File: src/rtl/alu_issue.sv
// -----------------------------------------------------------------------------
// alu_issue
//
// Instruction issue stage in front of a two-unit ALU (arithmetic and shift).
// Upstream instructions are buffered in a DEPTH-entry FIFO. One entry is
// popped per cycle while the downstream is not stalled. The popped operands
// and op fields are registered onto the ALU inputs. A one-cycle enable strobe
// is raised for the targeted unit. A result-valid pipeline of ALU_LAT stages
// then reports when that unit's result is ready.
//
// Parameters
//   DEPTH    FIFO entries (power of two, >= 2)
//   ALU_LAT  cycles from enable strobe to res_valid (>= 1)
//
// Ports
//   clock         single clock, rising edge
//   reset_n       asynchronous reset, ACTIVE-HIGH despite its name
//   in_valid      upstream offers {in_instr, in_op1, in_op2}
//   in_ready      FIFO has room (combinational from occupancy only)
//   in_instr      [7:6] unit (00 nop, 01 arith, 10 shift, 11 illegal),
//                 [5:3] opselect, [2:0] operation
//   in_op1/in_op2 operands
//   hold          downstream stall, blocks popping
//   aluin1/aluin2 registered operands of the last popped entry
//   opselect      registered [5:3] of the last popped entry
//   operation     registered [2:0] of the last popped entry
//   enable_arith  one-cycle strobe, arithmetic unit
//   enable_shift  one-cycle strobe, shift unit
//   res_valid     a strobe issued ALU_LAT cycles ago has completed
//   res_is_arith  that completed strobe went to the arithmetic unit
//   illegal_cnt   popped illegal instructions, saturating at 255
//   issue_cnt     issued strobes, wrapping at 65536
// -----------------------------------------------------------------------------
module alu_issue #(
  parameter int DEPTH   = 4,
  parameter int ALU_LAT = 1
) (
  input  logic        clock,
  input  logic        reset_n,
  input  logic        in_valid,
  output logic        in_ready,
  input  logic [7:0]  in_instr,
  input  logic [31:0] in_op1,
  input  logic [31:0] in_op2,
  input  logic        hold,
  output logic [31:0] aluin1,
  output logic [31:0] aluin2,
  output logic [2:0]  opselect,
  output logic [2:0]  operation,
  output logic        enable_arith,
  output logic        enable_shift,
  output logic        res_valid,
  output logic        res_is_arith,
  output logic [7:0]  illegal_cnt,
  output logic [15:0] issue_cnt
);

  localparam int PTR_W = $clog2(DEPTH);
  localparam int CNT_W = PTR_W + 1;
  localparam logic [CNT_W-1:0] FULL_COUNT = CNT_W'(DEPTH);

  typedef enum logic [1:0] {
    UNIT_NOP     = 2'b00,
    UNIT_ARITH   = 2'b01,
    UNIT_SHIFT   = 2'b10,
    UNIT_ILLEGAL = 2'b11
  } unit_e;

  typedef struct packed {
    logic [7:0]  instr;
    logic [31:0] op1;
    logic [31:0] op2;
  } entry_t;

  // FIFO storage and bookkeeping
  entry_t             mem_q [DEPTH];
  logic [PTR_W-1:0]   wr_ptr_q, wr_ptr_d;
  logic [PTR_W-1:0]   rd_ptr_q, rd_ptr_d;
  logic [CNT_W-1:0]   count_q,  count_d;

  // Issue registers
  logic [31:0]        aluin1_q,    aluin1_d;
  logic [31:0]        aluin2_q,    aluin2_d;
  logic [2:0]         opselect_q,  opselect_d;
  logic [2:0]         operation_q, operation_d;
  logic               en_arith_q,  en_arith_d;
  logic               en_shift_q,  en_shift_d;
  logic [7:0]         illegal_q,   illegal_d;
  logic [15:0]        issue_q,     issue_d;

  // Result-valid pipeline; stage 0 captures the strobe one cycle after issue
  logic [ALU_LAT-1:0] res_v_q, res_v_d;
  logic [ALU_LAT-1:0] res_a_q, res_a_d;

  logic   push;
  logic   pop;
  entry_t head;
  unit_e  head_unit;

  assign in_ready  = (count_q < FULL_COUNT);
  // A full FIFO refuses a push even when it pops in the same cycle, so
  // in_ready never depends on hold.
  assign push      = in_valid && in_ready;
  assign pop       = (count_q != '0) && !hold;
  assign head      = mem_q[rd_ptr_q];
  assign head_unit = unit_e'(head.instr[7:6]);

  always_comb begin
    // NOTE: every always_comb output gets a default first so that no path
    // leaves a variable unassigned, which would otherwise infer a latch.
    wr_ptr_d    = wr_ptr_q;
    rd_ptr_d    = rd_ptr_q;
    count_d     = count_q;
    aluin1_d    = aluin1_q;
    aluin2_d    = aluin2_q;
    opselect_d  = opselect_q;
    operation_d = operation_q;
    en_arith_d  = 1'b0;
    en_shift_d  = 1'b0;
    illegal_d   = illegal_q;
    issue_d     = issue_q;

    if (push) wr_ptr_d = wr_ptr_q + PTR_W'(1);

    if (pop) begin
      rd_ptr_d    = rd_ptr_q + PTR_W'(1);
      // Fields are latched for every unit code, including nop and illegal.
      aluin1_d    = head.op1;
      aluin2_d    = head.op2;
      opselect_d  = head.instr[5:3];
      operation_d = head.instr[2:0];
      unique case (head_unit)
        UNIT_ARITH:   en_arith_d = 1'b1;
        UNIT_SHIFT:   en_shift_d = 1'b1;
        UNIT_ILLEGAL: if (illegal_q != 8'hFF) illegal_d = illegal_q + 8'd1;
        default:      ;
      endcase
    end

    if (en_arith_d || en_shift_d) issue_d = issue_q + 16'd1;

    unique case ({push, pop})
      2'b10:   count_d = count_q + CNT_W'(1);
      2'b01:   count_d = count_q - CNT_W'(1);
      default: count_d = count_q;
    endcase

    // Strobes already issued advance regardless of hold.
    res_v_d[0] = en_arith_q || en_shift_q;
    res_a_d[0] = en_arith_q;
    for (int i = 1; i < ALU_LAT; i++) begin
      res_v_d[i] = res_v_q[i-1];
      res_a_d[i] = res_a_q[i-1];
    end
  end

  always_ff @(posedge clock or posedge reset_n) begin
    // NOTE: sequential state uses non-blocking assignments so every flop
    // samples its _d value from before the edge, independent of block order.
    if (reset_n) begin
      wr_ptr_q    <= '0;
      rd_ptr_q    <= '0;
      count_q     <= '0;
      aluin1_q    <= '0;
      aluin2_q    <= '0;
      opselect_q  <= '0;
      operation_q <= '0;
      en_arith_q  <= 1'b0;
      en_shift_q  <= 1'b0;
      illegal_q   <= '0;
      issue_q     <= '0;
      res_v_q     <= '0;
      res_a_q     <= '0;
    end else begin
      wr_ptr_q    <= wr_ptr_d;
      rd_ptr_q    <= rd_ptr_d;
      count_q     <= count_d;
      aluin1_q    <= aluin1_d;
      aluin2_q    <= aluin2_d;
      opselect_q  <= opselect_d;
      operation_q <= operation_d;
      en_arith_q  <= en_arith_d;
      en_shift_q  <= en_shift_d;
      illegal_q   <= illegal_d;
      issue_q     <= issue_d;
      res_v_q     <= res_v_d;
      res_a_q     <= res_a_d;
    end
  end

  // NOTE: FIFO storage is deliberately not reset. Clearing count and
  // pointers already makes every stale entry unreachable. Writes that slip
  // in while reset is held are likewise never read.
  always_ff @(posedge clock) begin
    if (push) mem_q[wr_ptr_q] <= '{instr: in_instr, op1: in_op1, op2: in_op2};
  end

  assign aluin1       = aluin1_q;
  assign aluin2       = aluin2_q;
  assign opselect     = opselect_q;
  assign operation    = operation_q;
  assign enable_arith = en_arith_q;
  assign enable_shift = en_shift_q;
  assign res_valid    = res_v_q[ALU_LAT-1];
  assign res_is_arith = res_a_q[ALU_LAT-1];
  assign illegal_cnt  = illegal_q;
  assign issue_cnt    = issue_q;

endmodule
File: config.mk
export PLATFORM = ihp-sg13g2
export DESIGN_NAME = alu_issue
export DESIGN_NICKNAME = d
export VERILOG_FILES = /design/src/rtl/alu_issue.sv
export SDC_FILE = /design/constraint.sdc
export NUM_CORES = 1
export LEC_CHECK = 0
export BUFFER_PORTS_ARGS = -buffer_cell sg13g2_buf_2
export CAP_MARGIN = 5
export CORE_MARGIN = 22
export CORE_UTILIZATION = 50
export CTS_BUF_LIST = sg13g2_buf_8 sg13g2_buf_16
export CTS_CLUSTER_SIZE = 6
export DETAILED_ROUTE_END_ITERATION = 8
export PLACE_DENSITY = 0.73
export SLEW_MARGIN = 20
export SYNTH_ARGS = -nofsm -noshare
export SYNTH_HDL_FRONTEND = slang
export SYNTH_SLANG_ARGS = --single-unit
export TNS_END_PERCENT = 100
File: constraint.sdc
create_clock -name clock -period 5.7 [get_ports clock]
set_clock_uncertainty 0.15 [all_clocks]
set_input_delay 0.855 -clock clock [delete_from_list [all_inputs] [get_ports clock]]
set_output_delay 0.855 -clock clock [all_outputs]
set_load 0.02 [all_outputs]
==> results.yml, run 1 <==
outcome:
  status: "finished with violations"
  violations: "max-fanout violations"
die:
  core_um2: 59500
  die_w_um: 290
  boundaryPins: 175
  rows: 64
  tap_cells: 0
  die_h_um: 290
  start_util_pct: 50.9
  die-area_um2: 84200
yosys:
  syn_area_um2: 30300
  synth_top_area_share_pct: 63.6
  synth-seq-area-share_pct: 63.6
  ys_ff_latch: 393
  ys_top_cells_by_area: "dfrbpq_1, mux2_1, mux4_1"
  syn-instance-count: 1003
  yosysTopAreaCell: "dfrbpq_1"
  synth_warnings: 1
  yosysUniqueCellTypes: 27
  avgSynthCellArea_um2: 30.2
clock_network:
  cts_tree: "done"
  clk_pin_slew_ns: 0.02
  cts_sinks: 393
  postCtsResizedCells: 0
  cts_buffers: 83
  clock_latency_ns: 0.40
  cts_setup_buffers: 0
  clockBufferDepth: 3
  clockRootBuffer: "buf_8"
  ctsHoldBuffers: 0
  htreeDepth: 4
global_route:
  antenna_found_initial: 0
  grt_pass1_vias: 10600
  track_usage_pct: 8.07
  grt_pass1_wl_um: 79200
  metal2_usage_pct: 19.9
  grt_max_degree: 17
  grt_use_metal4_pct: 0
  grt_most_used_layer: "Metal2"
  grt-ovfl-total: 0
  use_metal3_pct: 13.0
cells_and_area:
  nets: 1652
  fin_cells: 1589
  final_layout_size_suffix_gt1_share_pct: 17.2
  num_antenna_cells: 0
  fin_area_um2: 38400
  synthToLayoutAreaGrowth_pct: 26.9
  final_cell_mix: "dfrbpq_1, mux2_1, tiehi"
  layout_commonest_cell: "dfrbpq_1"
critical_path:
  cp_common_cell: "buf_1"
  path_cells: "buf_2 > nand2b_1 > nor3_1 > buf_1 > buf_1 > buf_1 > mux2_1"
  cpPeakStageDelay_ns: 0.54
  required_ns: 5.82
  slowest_stage: "nor3_1"
  critPathCaptureType: "register"
  crit_type: "input port to register"
  cp_max_fo: 8
  arrival_ns: 2.66
  cp-start-kind: "input port"
sta:
  drv_fanout: 1
  setup_viol: 0
  finalSetupTns_ns: 0
  fmax_mhz: 394
  maxSlewHeadroom_pct: 74.2
  fin_crit_sh_pct: 44.5
  min_period_ns: 2.54
  slew_viol_final: 0
  holdWs_ns: 0.0807
  grt_setup_unrepaired: "false"
  final-hold-violation-count: 0
  worstMarginPinSlew_ns: 0.647
power:
  powerDensity_nw_per_um2: 315
  fin_total_pwr_mw: 12.1
  ir_worst_vdd_mv: 6.21
  power_leakage_nw: 1650
place:
  gp_congestion: 0.525
  place_area_um2: 34000
  hpwlAfterDp_um: 37900
  io_buffers: 174
  place_inst: 1491
routing:
  drc_errors: 0
  via_per_inst: 5.82
  drt-total-wl_um: 51700
  wire_per_inst_um: 32.5
  drt_iter0_drc: 372
  dr.pass1.iters: 4
  dr_total_vias: 9249
  ant_nets: 0
hold_path:
  hold_path.class: "register to register"
flow_run:
  maxCapViolCount: 0
==> cell families (layout without fill, tap and decap cells) <==
family / after synthesis / count (layout) / share of synthesized area (%)
flip-flops: 393 / 393 / 63.6
AND/OR/NAND/NOR: 69 / 69 / 2.23
other: 1 / 288 / 0.0240
AO/OA/AOI/OAI: 8 / 8 / 0.245
XOR/XNOR: 26 / 26 / 1.25
buffers and inverters: 74 / 373 / 2.07
multiplexers: 432 / 432 / 30.6
==> sequential cells by signal, summed over array words and instances, names as in the netlist, 2 cells and up <==
register and count:
mem_q 288, aluin1 32, aluin2 32, issue_cnt 16, illegal_cnt 8, count_q 3, operation 3, opselect 3
rd_ptr_q 2, wr_ptr_q 2
==> cells in the mapped netlist, drive strengths merged <==
library cell and number:
a22oi 1, and2 10, xnor2 22, inv 7, nand2b 4, nand2 5
buf 67, nor2 7, and3 3, dfrbpq 393, mux4 72, tiehi 1
and4 4, nand4 15, xor2 4, or2 1, nor3 3, a21oi 3
nand3 14, mux2 360, o21ai 4, or3 1, nor2b 2
==> layer usage <==
metal / part of all wire (%) / wire (um)
Metal5: 0 / 0
Metal4: 0.40 / 209
Metal3: 44 / 22900
Metal2: 55 / 28600
==> where the power goes <==
group	internal (mW)	switching [mW]	total (mW)
clock network	2.46	0.975	3.44
logic	1.61	1.03	2.64
registers	5.56	0.460	6.02
==> metrics by stage <==
step | worst slack [ns] | utilization [%]
4_1_cts | 3.09 | 64.7
6_report | 3.16 | 64.7
3_5_place_dp | 2.70 | 57.3
5_1_grt | 2.94 | 64.7
3_3_place_gp | 2.83 | 57.3
2_1_floorplan | 2.68 | -
==> critical path: cells and delay by family <==
family | cells | cell delay (ns)
buffers and inverters | 4 | 0.90
muxes | 1 | 0.21
and+or+nand+nor | 2 | 0.70
==> worst paths after layout <==
kind | start | to | slack, ns | cells past startpoint
min in group asynchronous | reset_n | aluin1[17] | 0.58 | 2
setup reg to reg | rd_ptr_q[0] | issue_cnt[6] | 3.27 | 8
hold reg to reg | enable_arith | res_is_arith | 0.08 | 0
max in group asynchronous | reset_n | aluin2[6] | 3.72 | 7
setup / recovery | in_valid | mem_q[0][42] | 3.16 | 7
hold / removal | enable_arith | res_is_arith | 0.08 | 0
==> cell type report <==
type,count,area (um2)
clock buffers,98,4400
fillers,2537,21000
inverters,7,38.1
multi-input cells,535,10400
flip-flops and latches,393,19300
tie cells,288,2090
repair buffers,268,2260
Note: power is estimated with default switching activity, not from simulation.
==> run 2, diff against run 1 <==
--- a/config.mk
+++ b/config.mk
@@ -5,6 +5,7 @@
 export SDC_FILE = /design/constraint.sdc
 export NUM_CORES = 1
 export LEC_CHECK = 0
+export ABC_AREA = 1
 export BUFFER_PORTS_ARGS = -buffer_cell sg13g2_buf_2
 export CAP_MARGIN = 5
 export CORE_MARGIN = 22
@@ -12,7 +13,7 @@
 export CTS_BUF_LIST = sg13g2_buf_8 sg13g2_buf_16
 export CTS_CLUSTER_SIZE = 6
 export DETAILED_ROUTE_END_ITERATION = 8
-export PLACE_DENSITY = 0.73
+export PLACE_DENSITY = 0.76
 export SLEW_MARGIN = 20
 export SYNTH_ARGS = -nofsm -noshare
 export SYNTH_HDL_FRONTEND = slang
==> constraint.sdc (replaced) <==
create_clock -name clock -period 2.3 [get_ports clock]
set_clock_uncertainty 0.15 [all_clocks]
set_input_delay 0.345 -clock clock [delete_from_list [all_inputs] [get_ports clock]]
set_output_delay 0.345 -clock clock [all_outputs]
set_load 0.02 [all_outputs]
==> results.yml, run 2 <==
clock_network:
  clockRootBuffer: "buf_8"
  clk_pin_slew_ns: 0.02
  cts_buffers: 83
  htreeDepth: 4
  clock_latency_ns: 0.40
  clockBufferDepth: 3
  cts_tree: "done"
  cts_sinks: 393
sta:
  min_period_ns: 1.73
  finalSetupTns_ns: 0
  grt_setup_unrepaired: "false"
  setup_viol: 0
  slew_viol_final: 0
  drv_fanout: 1
  fmax_mhz: 579
  fin_crit_sh_pct: 75.1
  worstMarginPinSlew_ns: 0.388
  maxSlewHeadroom_pct: 84.5
  final-hold-violation-count: 0
die:
  start_util_pct: 50.2
  die_w_um: 294
  boundaryPins: 175
  tap_cells: 0
  rows: 66
  die-area_um2: 86600
  core_um2: 62400
  die_h_um: 294
critical_path:
  path_cells: "buf_1 > nand2_2 > nand3_1 > and2_2 > nand3_1 > nand2_2 > inv_4 > nor2_2 > nand3_1 > xnor2_1"
  arrival_ns: 1.85
  critPathLaunch: "rd_ptr_q[0]"
  r2r_slack_ns: 0.57
  crit_end: "issue_cnt[9]"
  required_ns: 2.43
  crit_type: "register to register"
  cp_common_cell: "nand3_1"
  cpPeakStageDelay_ns: 0.31
  critPathCaptureType: "register"
  cp-start-kind: "register"
  slowest_stage: "dfrbpq_1"
  rr_worst_depth: 10
  r2r_start: "rd_ptr_q[0]"
  reg2reg_to: "issue_cnt[9]"
  cp_max_fo: 8
yosys:
  syn_area_um2: 31300
  synth.top_cells.by_count: "o21ai_1, dfrbpq_1, nand2_1"
  ys_ff_latch: 393
  avgSynthCellArea_um2: 17.5
  synthXorXnorAreaFrac_pct: 1.07
  synth-seq-area-share_pct: 61.5
  ys_top_cells_by_area: "dfrbpq_1, o21ai_1, nand2_1"
  synth_flop_cell: "dfrbpq_1"
  synth-compound-area-share_pct: 16.8
  syn-instance-count: 1785
  yosysUniqueCellTypes: 32
  yosysTopAreaCell: "dfrbpq_1"
  synth_warnings: 1
  yosysMostFrequentCell: "o21ai_1"
  synth_comb_area_leader: "compound AO/OA/AOI/OAI gates"
  synth-simple-area-share_pct: 10.5
  synthMuxAreaShare_pct: 4.11
  synth_top_area_share_pct: 61.5
routing:
  via_per_inst: 5.57
  drc_errors: 0
  drt-total-wl_um: 59900
  wire_per_inst_um: 24.5
  dr.pass1.iters: 5
  dr_total_vias: 13600
  ant_nets: 0
  drt_iter0_drc: 571
power:
  powerDensity_nw_per_um2: 730
  clockPowerShare_pct: 29.0
  power.share.combinational_pct: 21.3
  p_sw_share_pct: 24.8
  ir_worst_vdd_mv: 10.3
  p_seq_share_pct: 49.7
  power_leakage_nw: 1710
  internal_power_mw: 22.1
  p_sw_mw: 7.28
place:
  hpwlAfterDp_um: 44800
  gp_congestion: 0.509
  io_buffers: 174
  place_inst: 2329
cells_and_area:
  num_antenna_cells: 0
  final_layout_size_suffix_gt1_share_pct: 12.4
  nets: 2508
  layout_commonest_cell: "o21ai_1"
  fill_cells: 2922
  fin_cells: 2445
  synthToLayoutAreaGrowth_pct: 28.4
  final_cell_mix: "o21ai_1, dfrbpq_1, nand2_1"
  largest_register: "mem_q"
  largest_reg_flops: 288
hold_path:
  hold_path.class: "input port to register"
global_route:
  grt_pass1_wl_um: 93300
  antenna_found_initial: 0
  grt_pass1_vias: 14100
  grt_max_degree: 17
  grt-ovfl-total: 0
  track_usage_pct: 8.97
outcome:
  status: "finished with violations"
  violations: "max-fanout violations"
flow_run:
  maxCapViolCount: 0
## run 2: cell types whose count changed after synthesis, moves of 13 or more
cell	before	now
o21ai_1	4	503
nand2_1	5	314
mux2_1	360	71
inv_1	7	161
mux4_1	72	0
a21oi_1	3	73
nor2_1	7	76
buf_1	30	90
nand4_1	15	2
## run 2: power by group through the flow
stage               combinational [mW]  sequential, mW  clock [mW]
floorplan                         3.96            14.7           0
global placement                  5.94            14.6           0
detailed placement                6.16            14.7           0
CTS                               6.26            14.6        8.57
global route                      7.03            14.8        8.84
finish                            6.24            14.6        8.51
## run 2: final cells by class
type	count	area, um2	share of cell area, %
inverters	165	925	2.30
tie cells	288	2090	5.20
repair buffers	395	3380	8.40
clock buffers	98	4400	10.9
flip-flops and latches	393	19300	47.9
multi-input cells	1106	10200	25.3
## run 2: what timing repair did
action / CTS / global route
setup buffers: 0 / 0
hold buffers: 0 / 18
endpoints found under the hold margin: 0 / 42
gates resized for setup: 0 / 0
## run 2: stage by stage
| step | hold WS (ns) | worst slack, ns | cell area [um2] | utilization [%] | power (mW) |
|---|---|---|---|---|---|
| 5_1_grt | 0.00173 | 0.459 | 40200 | 64.4 | 30.7 |
| 6_report | 0.0490 | 0.572 | 40200 | 64.4 | 29.4 |
| 3_3_place_gp | 0.0579 | 0.549 | 35500 | 56.9 | 20.5 |
| 2_1_floorplan | 0.109 | 0.678 | 33400 | - | 18.7 |
| 3_5_place_dp | 0.0684 | 0.437 | 35500 | 56.9 | 20.8 |
| 4_1_cts | 0.0115 | 0.602 | 39900 | 64.0 | 29.5 |
## run 2: kinds of logic after synthesis
| logic type | after synthesis |
|---|---|
| other | 1 |
| AND/OR/NAND/NOR | 434 |
| buffers and inverters | 285 |
| flip-flops | 393 |
| XOR/XNOR | 23 |
| multiplexers | 71 |
| AO/OA/AOI/OAI | 578 |
## run 2: how the worst min path moves through the flow
stage,from,endpoint,slack (ns),cells after the start
floorplan,enable_arith,res_is_arith,0.11,0
global placement,enable_arith,res_is_arith,0.06,0
detailed placement,enable_arith,res_is_arith,0.07,0
CTS,in_op2[15],mem_q[1][15],0.01,3
global route,in_op2[13],mem_q[2][13],0.002,3
finish,in_op1[30],mem_q[3][62],0.05,3
## run 2: layer usage
layer / routed length (um) / part of all wire, % / track usage (%)
Metal5: 0 / 0 / 0
Metal4: 1440 / 2.4 / 0.161
Metal3: 26200 / 44 / 14.2
Metal2: 32200 / 54 / 22.4
## run 2: worst max-delay path: cells and delay by family (launching register included)
family                    cells  cell delay, ns
and+or+nand+nor               7            0.75
DFF                           1            0.31
xor gates and xnor gates      1            0.13
buffers and inverters         2            0.29
==> run 3, diff against run 2 <==
==> constraint.sdc (replaced) <==
create_clock -name clock -period 1.4 [get_ports clock]
set_clock_uncertainty 0.15 [all_clocks]
set_input_delay 0.21 -clock clock [delete_from_list [all_inputs] [get_ports clock]]
set_output_delay 0.21 -clock clock [all_outputs]
set_load 0.02 [all_outputs]
==> results.yml, run 3 (synthesis results as in run 2) <==
outcome:
  status: "finished with violations"
  violations: "max-fanout violations"
cells_and_area:
  seqCellArea_um2: 19300
  nets: 2618
  largest_register: "mem_q"
  final_util_pct: 67.5
  fill_cells: 2853
  largest_reg_flops: 288
  final_layout_size_suffix_gt1_share_pct: 16.5
  num_antenna_cells: 0
  synthToLayoutAreaGrowth_pct: 34.5
  multi_input_area_um2: 10200
  final_cell_mix: "o21ai_1, dfrbpq_1, nand2_1"
  layout_commonest_cell: "o21ai_1"
critical_path:
  arrival_ns: 1.49
  required_ns: 1.53
  cp_max_fo: 7
  crit_type: "register to register"
  cp-start-kind: "register"
  critPathCaptureType: "register"
power:
  power_leakage_nw: 1620
  p_seq_share_pct: 49.1
  fin_total_pwr_mw: 49.0
  p_sw_mw: 12.1
  p_sw_share_pct: 24.6
  ir_worst_vdd_mv: 33.6
  power.share.combinational_pct: 22.3
  powerDensity_nw_per_um2: 1160
  clockPowerShare_pct: 28.6
  internal_power_mw: 36.9
clock_network:
  clockBufferDepth: 3
  clock_latency_ns: 0.40
  cts_tree: "done"
  clk_pin_slew_ns: 0.02
  clockRootBuffer: "buf_8"
  cts_sinks: 393
  cts_buffers: 83
  htreeDepth: 4
die:
  rows: 66
  die-area_um2: 86600
  boundaryPins: 175
  die_w_um: 294
  start_util_pct: 50.2
  core_um2: 62400
  tap_cells: 0
  die_h_um: 294
routing:
  ant_nets: 0
  drt_iter0_drc: 640
  drc_errors: 0
  wl_metal4_um: 1100
  drt-total-wl_um: 61200
  dr.pass1.iters: 4
  via_per_inst: 5.43
  metal3_length_um: 26600
  wire_per_inst_um: 23.9
  dr_total_vias: 13900
  metal2Wirelength_um: 33500
place:
  hpwlAfterDp_um: 45400
  gp_congestion: 0.508
  io_buffers: 174
sta:
  maxSlewHeadroom_pct: 90.5
  fmax_mhz: 740
  drv_fanout: 1
  final-hold-violation-count: 0
  fin_crit_sh_pct: 96.5
  min_period_ns: 1.35
  grt_setup_unrepaired: "true"
  finalSetupTns_ns: 0
  slew_viol_final: 0
  setup_viol: 0
  worstMarginPinSlew_ns: 0.239
global_route:
  grt_pass1_vias: 14300
  grt-ovfl-total: 0
  grt_max_degree: 17
  grt_pass1_wl_um: 95200
  antenna_found_initial: 0
  track_usage_pct: 9.20
hold_path:
  hold_path.class: "register to register"
flow_run:
  maxCapViolCount: 0
[run 3: changes by cell type in the layout (fill, tap and decap cells not counted), sizes merged]
cell         previous run  this run
dlygate4sd3            18        77
buf                   475       526
[run 3: power groups by stage]
stage	clock network (mW)	registers, mW	logic [mW]
floorplan	0	24.1	6.50
global placement	0	24.0	10.1
detailed placement	0	24.1	10.5
CTS	14.1	24.0	10.7
global route	14.6	24.4	12.2
finish	14.0	24.0	10.9
[run 3: area by class of cell]
| class | count | share of cell area [%] |
|---|---|---|
| clock buffer | 98 | 10.5 |
| multi-input combinational | 1106 | 24.2 |
| inverter | 165 | 2.21 |
| tie | 288 | 4.96 |
| timing repair buffer | 505 | 12.4 |
| sequential | 393 | 45.7 |
[run 3: stage by stage]
stage          area [um2]  hold slack (ns)  cells  setup slack (ns)
3_3_place_gp        36200           0.0583   2364            0.0127
5_1_grt             42100           0.0725   2555           -0.0393
4_1_cts             41900           0.0118   2540           0.00140
2_1_floorplan       33400            0.109   2072            0.0944
6_report            42100           0.0649   2555            0.0485
3_5_place_dp        36200           0.0617   2365            -0.129
[run 3: worst paths after layout]
check	cells past startpoint	endpoint	slack, ns	start
setup / recovery	11	issue_cnt[9]	0.05	rd_ptr_q[0]
hold / removal	0	res_is_arith	0.06	enable_arith
setup reg to reg	11	issue_cnt[9]	0.05	rd_ptr_q[0]
hold reg to reg	0	res_is_arith	0.06	enable_arith
max in group asynchronous	5	aluin1[19]	0.37	reset_n
min in group asynchronous	3	issue_cnt[8]	0.32	reset_n
[run 3: repair_timing]
| item | CTS | global route |
|---|---|---|
| hold buffers | 77 | 0 |
| pin swaps | 1 | 14 |
| endpoints found under the hold margin | 296 | 0 |
| endpoints found under the setup margin | 15 | 79 |
| setup buffers | 0 | 15 |
| resized for setup | 4 | 45 |
[run 3: layer usage]
layer | vias to the layer above | global-route usage [%] | share of wire [%]
Metal5 | - | 0 | 0.0016
Metal4 | 2 | 0.0955 | 1.8
Metal3 | 170 | 14.6 | 44
Metal2 | 6257 | 23.0 | 55
Metal1 | 7433 | - | -
[run 3: worst max-delay path, stage by stage, from the launching register on]
cell and delay (ns):
dfrbpq_2 0.18, buf_8 0.09, inv_8 0.03, nand2_2 0.05
nand3_1 0.04, and2_2 0.13, nand3_1 0.11, nand2_2 0.11
inv_4 0.05, nor2_2 0.06, nand3_1 0.12, xnor2_1 0.12
